[src/rtl/ntt_io_pkg.sv]
// ntt_io_pkg: shared FSM state type, default widths and the bit-reverse
// helper used by the NTT coefficient I/O block.
package ntt_io_pkg;

  localparam int DEF_DATA_WIDTH = 12;
  localparam int DEF_ADW        = 5;

  typedef enum logic [1:0] {
    IDLE   = 2'd0,
    LOAD   = 2'd1,
    UNLOAD = 2'd2
  } io_state_t;

  // Reverse the lowest 'width' bits of 'value'; upper bits come back as zero.
  function automatic logic [31:0] bit_reverse(input logic [31:0] value, input int width);
    logic [31:0] r;
    r = '0;
    for (int i = 0; i < 32; i++) begin
      if (i < width) begin
        r[i] = value[width-1-i];
      end
    end
    return r;
  endfunction

endpackage

[src/rtl/coef_skid_fifo.sv]
// coef_skid_fifo: 2-entry FIFO that holds RAM read data for the output
// coefficient stream. The head entry drives the stream and only moves on a
// pop, so data and last stay stable under backpressure.
module coef_skid_fifo #(
  parameter int WIDTH = 12
) (
  input  logic             clk_i,
  input  logic             rst_i,
  input  logic             push_i,
  input  logic [WIDTH-1:0] push_data_i,
  input  logic             push_last_i,
  input  logic             pop_ready_i,
  output logic             valid_o,
  output logic [WIDTH-1:0] data_o,
  output logic             last_o,
  output logic [1:0]       count_o
);

  logic [WIDTH-1:0] head_data;
  logic [WIDTH-1:0] tail_data;
  logic             head_last;
  logic             tail_last;
  logic [1:0]       count;
  logic             pop;

  assign valid_o = (count != 2'd0);
  assign pop     = valid_o & pop_ready_i;
  assign data_o  = head_data;
  assign last_o  = head_last & valid_o;
  assign count_o = count;

  // Push/pop bookkeeping; the writer never pushes into a full FIFO without a pop.
  always_ff @(posedge clk_i or posedge rst_i) begin
    if (rst_i) begin
      head_data <= '0;
      tail_data <= '0;
      head_last <= 1'b0;
      tail_last <= 1'b0;
      count     <= 2'd0;
    end else begin
      case ({push_i, pop})
        2'b10: begin
          if (count == 2'd0) begin
            head_data <= push_data_i;
            head_last <= push_last_i;
          end else begin
            tail_data <= push_data_i;
            tail_last <= push_last_i;
          end
          count <= count + 2'd1;
        end
        2'b01: begin
          head_data <= tail_data;
          head_last <= tail_last;
          count     <= count - 2'd1;
        end
        2'b11: begin
          if (count == 2'd1) begin
            head_data <= push_data_i;
            head_last <= push_last_i;
          end else begin
            head_data <= tail_data;
            head_last <= tail_last;
            tail_data <= push_data_i;
            tail_last <= push_last_i;
          end
        end
        default: begin
        end
      endcase
    end
  end

endmodule

[src/rtl/ntt_coef_io.sv]
// ntt_coef_io: moves a full set of DEPTH = 2**ADW coefficients between the
// stream interfaces and RAM port A. LOAD writes the input stream into RAM,
// UNLOAD reads RAM in natural order into the output stream.
// Optional feature: define NTT_COEF_IO_BITREV_EN to store load beat k at the
// bit-reversed address of k instead of at address k.
module ntt_coef_io
  import ntt_io_pkg::*;
#(
  parameter int DATA_WIDTH = DEF_DATA_WIDTH,
  parameter int ADW        = DEF_ADW
) (
  input  logic                  clk_i,
  input  logic                  rst_i,
  input  logic                  start_load_i,
  input  logic                  start_unload_i,
  output logic                  busy_o,
  output logic                  done_o,
  input  logic                  s_valid_i,
  output logic                  s_ready_o,
  input  logic [DATA_WIDTH-1:0] s_data_i,
  output logic                  m_valid_o,
  input  logic                  m_ready_i,
  output logic [DATA_WIDTH-1:0] m_data_o,
  output logic                  m_last_o,
  output logic                  ram_we_o,
  output logic [ADW-1:0]        ram_addr_o,
  output logic [DATA_WIDTH-1:0] ram_din_o,
  input  logic [DATA_WIDTH-1:0] ram_dout_i
);

  localparam logic [ADW-1:0] LAST_ADDR = {ADW{1'b1}};

  io_state_t      state;
  logic [ADW-1:0] cnt;
  logic           cnt_done;
  logic           rd_pend1;
  logic           rd_pend2;
  logic           rd_last1;
  logic           rd_last2;
  logic [1:0]     fifo_count;
  logic [2:0]     in_use;
  logic           s_fire;
  logic           m_pop;
  logic           issue;
  logic [ADW-1:0] load_addr;

`ifdef NTT_COEF_IO_BITREV_EN
  assign load_addr = ADW'(bit_reverse(32'(cnt), ADW));
`else
  assign load_addr = cnt;
`endif

  assign busy_o    = (state != IDLE);
  assign s_ready_o = (state == LOAD) && !cnt_done;
  assign s_fire    = s_valid_i & s_ready_o;
  assign m_pop     = m_valid_o & m_ready_i;

  // Entries that will still need FIFO space after this edge: occupancy left
  // after the current pop plus both read pipeline stages. Keeping this below
  // two guarantees every read lands in a free FIFO slot.
  assign in_use = {1'b0, fifo_count} - {2'b00, m_pop} + {2'b00, rd_pend1} + {2'b00, rd_pend2};
  assign issue  = (state == UNLOAD) && !cnt_done && (in_use < 3'd2);

  coef_skid_fifo #(
    .WIDTH(DATA_WIDTH)
  ) u_fifo (
    .clk_i       (clk_i),
    .rst_i       (rst_i),
    .push_i      (rd_pend2),
    .push_data_i (ram_dout_i),
    .push_last_i (rd_last2),
    .pop_ready_i (m_ready_i),
    .valid_o     (m_valid_o),
    .data_o      (m_data_o),
    .last_o      (m_last_o),
    .count_o     (fifo_count)
  );

  // Pass FSM with registered RAM drive, done pulse and read pipeline tracking.
  always_ff @(posedge clk_i or posedge rst_i) begin
    if (rst_i) begin
      state      <= IDLE;
      cnt        <= '0;
      cnt_done   <= 1'b0;
      done_o     <= 1'b0;
      ram_we_o   <= 1'b0;
      ram_addr_o <= '0;
      ram_din_o  <= '0;
      rd_pend1   <= 1'b0;
      rd_pend2   <= 1'b0;
      rd_last1   <= 1'b0;
      rd_last2   <= 1'b0;
    end else begin
      done_o   <= 1'b0;
      ram_we_o <= 1'b0;
      rd_pend1 <= issue;
      rd_last1 <= issue && (cnt == LAST_ADDR);
      rd_pend2 <= rd_pend1;
      rd_last2 <= rd_last1;
      case (state)
        IDLE: begin
          cnt      <= '0;
          cnt_done <= 1'b0;
          if (start_load_i) begin
            state <= LOAD;
          end else if (start_unload_i) begin
            state <= UNLOAD;
          end
        end
        LOAD: begin
          if (s_fire) begin
            ram_we_o   <= 1'b1;
            ram_addr_o <= load_addr;
            ram_din_o  <= s_data_i;
            cnt        <= cnt + 1'b1;
            if (cnt == LAST_ADDR) begin
              cnt_done <= 1'b1;
            end
          end else if (cnt_done) begin
            cnt_done <= 1'b0;
            done_o   <= 1'b1;
            state    <= IDLE;
          end
        end
        UNLOAD: begin
          if (issue) begin
            ram_addr_o <= cnt;
            cnt        <= cnt + 1'b1;
            if (cnt == LAST_ADDR) begin
              cnt_done <= 1'b1;
            end
          end
          if (m_pop && m_last_o) begin
            cnt_done <= 1'b0;
            done_o   <= 1'b1;
            state    <= IDLE;
          end
        end
        default: begin
          state <= IDLE;
        end
      endcase
    end
  end

endmodule
[config.mk]
export PLATFORM = ihp-sg13g2
export DESIGN_NAME = ntt_coef_io
export DESIGN_NICKNAME = d
export VERILOG_FILES = /design/src/rtl/ntt_io_pkg.sv /design/src/rtl/coef_skid_fifo.sv /design/src/rtl/ntt_coef_io.sv
export SDC_FILE = /design/constraint.sdc
export NUM_CORES = 1
export LEC_CHECK = 0
export BUFFER_PORTS_ARGS = -buffer_cell sg13g2_buf_2
export CAP_MARGIN = 0
export CORE_ASPECT_RATIO = 0.75
export CORE_MARGIN = 22
export CORE_UTILIZATION = 58
export DETAILED_ROUTE_END_ITERATION = 8
export PLACE_DENSITY_LB_ADDON = 0.05
export SYNTH_ARGS = -nofsm -noshare
export SYNTH_HDL_FRONTEND = slang
export SYNTH_SLANG_ARGS = --single-unit
[constraint.sdc]
create_clock -name clk_i -period 4.63 [get_ports clk_i]
set_input_delay 0.926 -clock clk_i [delete_from_list [all_inputs] [get_ports clk_i]]
set_output_delay 0.926 -clock clk_i [all_outputs]
set_load 0.02 [all_outputs]
==> results of run 1 <==
-- placed cells by master (no fill, tap or decap), types with 3 or more instances in the layout --
cell type   n
a21o_1      5
a21oi_1     7
a221oi_1    3
buf_1      18
buf_2      64
buf_8      16
dfrbpq_1   59
inv_1      12
mux2_1     56
nand2_1     5
nand2b_1    6
nand3_1    11
nand4_1     4
nor2_1      7
o21ai_1     8
or2_1       5
-- power by group through the flow --
| stage | clock network, mW | logic [mW] | registers [mW] |
|---|---|---|---|
| finish | 0.406 | 0.491 | 1.02 |
| floorplan | 0 | 0.279 | 1.08 |
| global placement | 0 | 0.489 | 1.02 |
| CTS | 0.414 | 0.497 | 1.02 |
| detailed placement | 0 | 0.494 | 1.03 |
| global route | 0.432 | 0.529 | 1.03 |
-- layout make-up --
type                            count  share of cell area [%]
Timing Repair Buffer               82                    12.2
Clock buffer                       17                    6.71
Clock inverter                      5                   0.466
Sequential cell                    59                    49.5
Multi-Input combinational cell    132                    30.3
Inverter                            9                   0.901
-- metal layers --
layer   vias to the layer above  wire, µm  part of all wire (%)
Metal1                      977         -                     -
Metal2                      816      4210                    51
Metal3                       26      3940                    48
Metal4                        0       130                   1.6
Metal5                        -         0                     0
-- worst max path at each step --
stage / from / endpoint / slack (ps) / cells after the start
6_report: state[1] / busy_o / 2760 / 3
5_1_grt: state[1] / busy_o / 2670 / 3
4_1_cts: state[1] / busy_o / 2740 / 3
3_5_place_dp: s_valid_i / ram_din_o[1] / 2440 / 8
3_3_place_gp: s_valid_i / ram_din_o[1] / 2520 / 8
2_1_floorplan: rst_i / cnt[0] / 2460 / 1
-- state kept, by name, indices dropped and copies added (netlist names), 2 cells and up --
register,cells
cnt,5
ram_addr_o,5
ram_din_o,12
state,2
u_fifo.count_o,2
u_fifo.data_o,12
u_fifo.tail_data,12
-- metrics by stage --
| stage | hold slack [ps] | worst slack [ps] | std cells |
|---|---|---|---|
| final | 191 | 2760 | 304 |
| after global placement | 184 | 2520 | 282 |
| after floorplan | 184 | 2460 | 209 |
| after global routing | 197 | 2670 | 304 |
| after CTS | 194 | 2740 | 304 |
| after detailed placement | 186 | 2440 | 282 |
-- cells by family after synthesis --
family / after synthesis
buf+inv: 18
xor+xnor: 1
flops: 59
compound gates: 25
simple gates: 49
mux: 57
==> metrics, run 1 <==
Reg-to-Reg Start u_fifo.count_o[1]; P_leak 174 nW; vias after detailed routing 1819; violated checks max-fanout violations; Top Usage Layer GRT Metal2; # DRC 0; WHS Endpoint rd_last2; clock share of power 21.2%; IO buf count 64; total CTS buffers 17; cell area after layout 5840 µm²; Cell Area, Synth 4830 µm²; worst slew pin tran 450 ps; post-CTS setup buffer count 0; die area 18400 µm²; xor-xnor portion of the synthesized cell area 0.301%; row cnt 20; Worst path top cell family by delay buffers and inverters; Core ar. 7950 µm²; critical path fanouts, max 8; Simple-Gate Fraction of Synth Area 9.28%; # H-tree levels 4; Fin Setup TNS 0 ps; # IOs 65; Yosys cell types 28; Initial Util 60.8%; GR Layer Usage Metal4 0%; syn_area_per_cell 23.1 µm²; endpoints failing setup 0; worst vdd ir 1.75 mV; reg-to-reg setup timing slack 3130 ps; final net count 331; share of layout cells above drive strength 1 28.9%; clock skew 5.21 ps; Num Clock Sinks 59; CTS root buf buf_4; post-synthesis compound-gate area fraction 5.56%; switching fraction of total power 23.6%; R2R Path End u_fifo.data_o[0]; Avg WL per Cell 27.2 µm; Metal2 Track Usage GR 14.9%; Yosys warning count 1; Yosys top cell by area dfrbpq_1; Die X 149 µm; post-CTS sizing 0; register area share after synthesis 59.8%; drt pass-1 iters 5; min cycle time layout 1870 ps; worst hold stages 0; Sw Pwr 452 µW; WP data arrival 950 ps; required time worst endpoint 3700 ps; grt total ovfl 0; Final Hold Fails 0; R2R cell count 5; Tcrit/Tclk final 40.4%; predominant post-synthesis flop cell dfrbpq_1; CTS tree done; slowest CP cell dfrbpq_1; Relative slew margins 82.1%; main combinational cell family by area after synthesis multiplexers; Logic pwr share 25.6%; CP endpoint kind output port; post-synth net total 239; clock slew at the register clock pins of the worst setup and hold paths 30 ps; Sequential Area 2890 µm²; Filler cells 340; grt Metal3 use 10.6%; mux cell area share after synthesis 21.5%; flops & latches, synth 59; Tapcells 0; final core utilization 73.5%; DP Wirelength 6.30 mm; post-synth top area share 59.8%; RSZ-0062 raised after global routing false; worst path bufs/invs 2; total track usage 6.27%; DP Area 5420 µm²; outcome finished with violations; HP Start rd_last1; Hold Crit Class register to register; vias in the first global route 1929; cells along the critical path nor2_1, inv_1, buf_2; max-fanout violation count 1; max incr delay on CP 230 ps; fmax 534 MHz; Starting DRT DRC Count 86; hold bufs inserted after CTS 0; Worst-Skew Late Latency 330 ps; antenna violations before repair 0; internal power 1.46 mW; first-pass GRT wire length 12.5 mm; total wire length 8.28 mm; Synth top cells by count dfrbpq_1, mux2_1, nand3_1; vias per inst 5.98; MaxCap Viol Count 0; Post-Syn Instances 209; total power draw 1.92 mW; Longest Clk Path Bufs 2; Final GP Congestion 0.530; final slew viol count 0; Crit Path Class register to output port; top post-synthesis cells by area dfrbpq_1, mux2_1, nand3_1; largest net degree at the start of global routing 17; Startpoint Class register; antenna diode count 0; synthesis-to-finish area growth 20.9%; sequential share of power 53.2%; Power Density 328 nW/µm²; Final ANT Viol Nets 0; die height 123 µm; Multi-input gate area 1770 µm²; count leader, synth dfrbpq_1
(Power assumes the default switching activity.)
==> inputs of run 2 (changes only) <==
ABC_AREA = 1   (was default)
CORE_UTILIZATION = 54   (was 58)
clock period = 1.9 ns   (was 4.63 ns; I/O delays follow)
==> metrics, run 2 <==
vias in the first global route 2279 (+18%); P_leak 208 nW (+20%); worst slew pin tran 257 ps (-193 ps); DR top layer Metal4; post-CTS sizing 0 (unchanged); Tapcells 0 (unchanged); largest net degree at the start of global routing 17 (unchanged); final slew viol count 0 (unchanged); post-synth top area share 60.4% (+0.59 points); first-pass GRT wire length 13.7 mm (+10%); share of layout cells above drive strength 1 25.2% (-3.8 points); syn_area_per_cell 16.8 µm² (-27%); clock slew at the register clock pins of the worst setup and hold paths 30 ps (about the same); # H-tree levels 4 (unchanged); Core ar. 8610 µm² (+8.4%); CP endpoint kind register; die height 126 µm (+2.0%); MaxCap Viol Count 0 (unchanged); worst path bufs/invs 1 (-1); total wire length 8.49 mm (+2.5%); violated checks max-fanout violations; wire length on Metal3 4.26 mm (+8.2%); DP Area 5480 µm² (+1.0%); cell area after layout 5890 µm² (+0.93%); Final GP Congestion 0.541 (+2.1%); Power Density 796 nW/µm² (+140%); fmax 715 MHz; outcome finished with violations; worst vdd ir 6.67 mV (+280%); Worst-Skew Late Latency 330 ps (about the same); total CTS buffers 17 (unchanged); cells along the critical path nor2_2, nor2b_2, nand2_2, nand2_1, nand2_2, nand2_1, nand3_1, nand2_2, buf_1, nand2_1, o21ai_1; CTS root buf buf_4; post-CTS setup buffer count 0 (unchanged); routed length on Metal2 4.18 mm (-0.66%); Final Hold Fails 0 (unchanged); Metal4 WL 37 µm (-72%); clock skew 3.30 ps (-1.90 ps); hold bufs inserted after CTS 0 (unchanged); vias per inst 5.45 (-9.0%); DP Wirelength 6.49 mm (+2.9%); row cnt 21 (+5.0%); final core utilization 68.5% (-5.0 points); Relative slew margins 89.8% (+7.7 points); Yosys warning count 1 (unchanged); predominant post-synthesis flop cell dfrbpq_1; antenna diode count 0 (unchanged); Crit Path Class register to register; flops & latches, synth 59 (unchanged); Tcrit/Tclk final 73.6%; Min Hold Slack 192 ps (+1.52 ps); endpoints failing setup 0 (unchanged); register area share after synthesis 60.4% (+0.59 points); Initial Util 55.5% (-5.2 points); synthesis-to-finish area growth 23.3%; max-fanout violation count 1 (unchanged); Yosys cell types 20 (-29%); Worst path top cell family by delay simple AND/OR/NAND/NOR gates; final net count 412 (+24%); max incr delay on CP 250 ps (+20 ps); antenna violations before repair 0 (unchanged); Yosys top cell by area dfrbpq_1; grt total ovfl 0 (unchanged); Cell Area, Synth 4780 µm² (-0.98%); min cycle time layout 1400 ps; commonest non-fill, non-tap cell in the layout buf_2; required time worst endpoint 2100 ps (-1600 ps); Post-Syn Instances 284 (+36%); Final ANT Viol Nets 0 (unchanged); Fin Setup TNS 0 ps (unchanged); Starting DRT DRC Count 66 (-23%); WP data arrival 1590 ps (+640 ps); count leader, synth dfrbpq_1; Die X 153 µm (+2.2%); critical path fanouts, max 8 (unchanged); Avg WL per Cell 22.0 µm (-19%); die area 19200 µm² (+4.3%); Longest Clk Path Bufs 2 (unchanged); Num Clock Sinks 59 (unchanged); IO buf count 64 (unchanged); # DRC 0 (unchanged); Hold Crit Class register to register; vias after detailed routing 2097 (+15%); top post-synthesis cells by area dfrbpq_1, nand2_1, o21ai_1; total track usage 6.48% (+0.21 points); Startpoint Class register; post-synth net total 314 (+31%); commonest non-fill, non-tap cells in the layout buf_2, dfrbpq_1, nand2_1, nor2_1, inv_1; CTS tree done; Synth top cells by count dfrbpq_1, nand2_1, nor2_1; drt pass-1 iters 4 (-1); slowest CP cell dfrbpq_1; RSZ-0062 raised after global routing false; # IOs 65 (unchanged)
-- run 2: worst reg2reg max path, stage by stage (launching register included) --
cell,delay [ps]
dfrbpq_1,250
nor2_2,80
nor2b_2,100
nand2_2,100
nand2_1,60
nand2_2,60
nand2_1,50
nand3_1,200
nand2_2,90
buf_1,160
nand2_1,80
o21ai_1,40
-- run 2: layer usage --
| metal | GRT usage (%) | vias up |
|---|---|---|
| Metal5 | 0 | - |
| Metal1 | - | 1155 |
| Metal4 | 0 | 0 |
| Metal2 | 15.0 | 930 |
| Metal3 | 11.4 | 12 |
-- run 2: worst paths after layout --
check,depth (start not counted),to,slack [ps],startpoint
min in group asynchronous,2,u_fifo.tail_data[4],410,rst_i
min,0,rd_last2,190,rd_last1
max reg2reg,11,ram_addr_o[1],500,u_fifo.count_o[0]
max,11,ram_addr_o[1],500,u_fifo.count_o[0]
min reg2reg,0,rd_last2,190,rd_last1
max in group asynchronous,4,rd_last1,1050,rst_i
-- run 2: power by group --
| group | switching (mW) | internal [mW] | total [mW] |
|---|---|---|---|
| sequential | 0.167 | 2.31 | 2.48 |
| combinational | 0.723 | 0.497 | 1.22 |
| clock | 0.350 | 0.640 | 0.991 |
-- run 2: through the flow --
stage	std cells	setup slack (ps)	power, mW
3_3_place_gp	363	402	3.71
2_1_floorplan	284	277	3.26
5_1_grt	385	335	4.94
3_5_place_dp	363	345	3.73
4_1_cts	385	495	4.74
6_report	385	502	4.69
-- run 2: layout make-up --
| class | instances | area [µm²] |
|---|---|---|
| clock buffer | 17 | 392 |
| clock inverter | 5 | 27.2 |
| fill | 418 | 2720 |
| inverter | 36 | 203 |
| multi-input combinational | 180 | 1620 |
| sequential | 59 | 2890 |
| timing repair buffer | 88 | 760 |
-- run 2: kinds of logic after synthesis --
family	count (synthesis)	share of synthesized area, %
compound gates	53	10.1
xor+xnor	1	0.303
buf+inv	45	5.65
flops	59	60.4
mux	12	4.55
simple gates	114	18.9
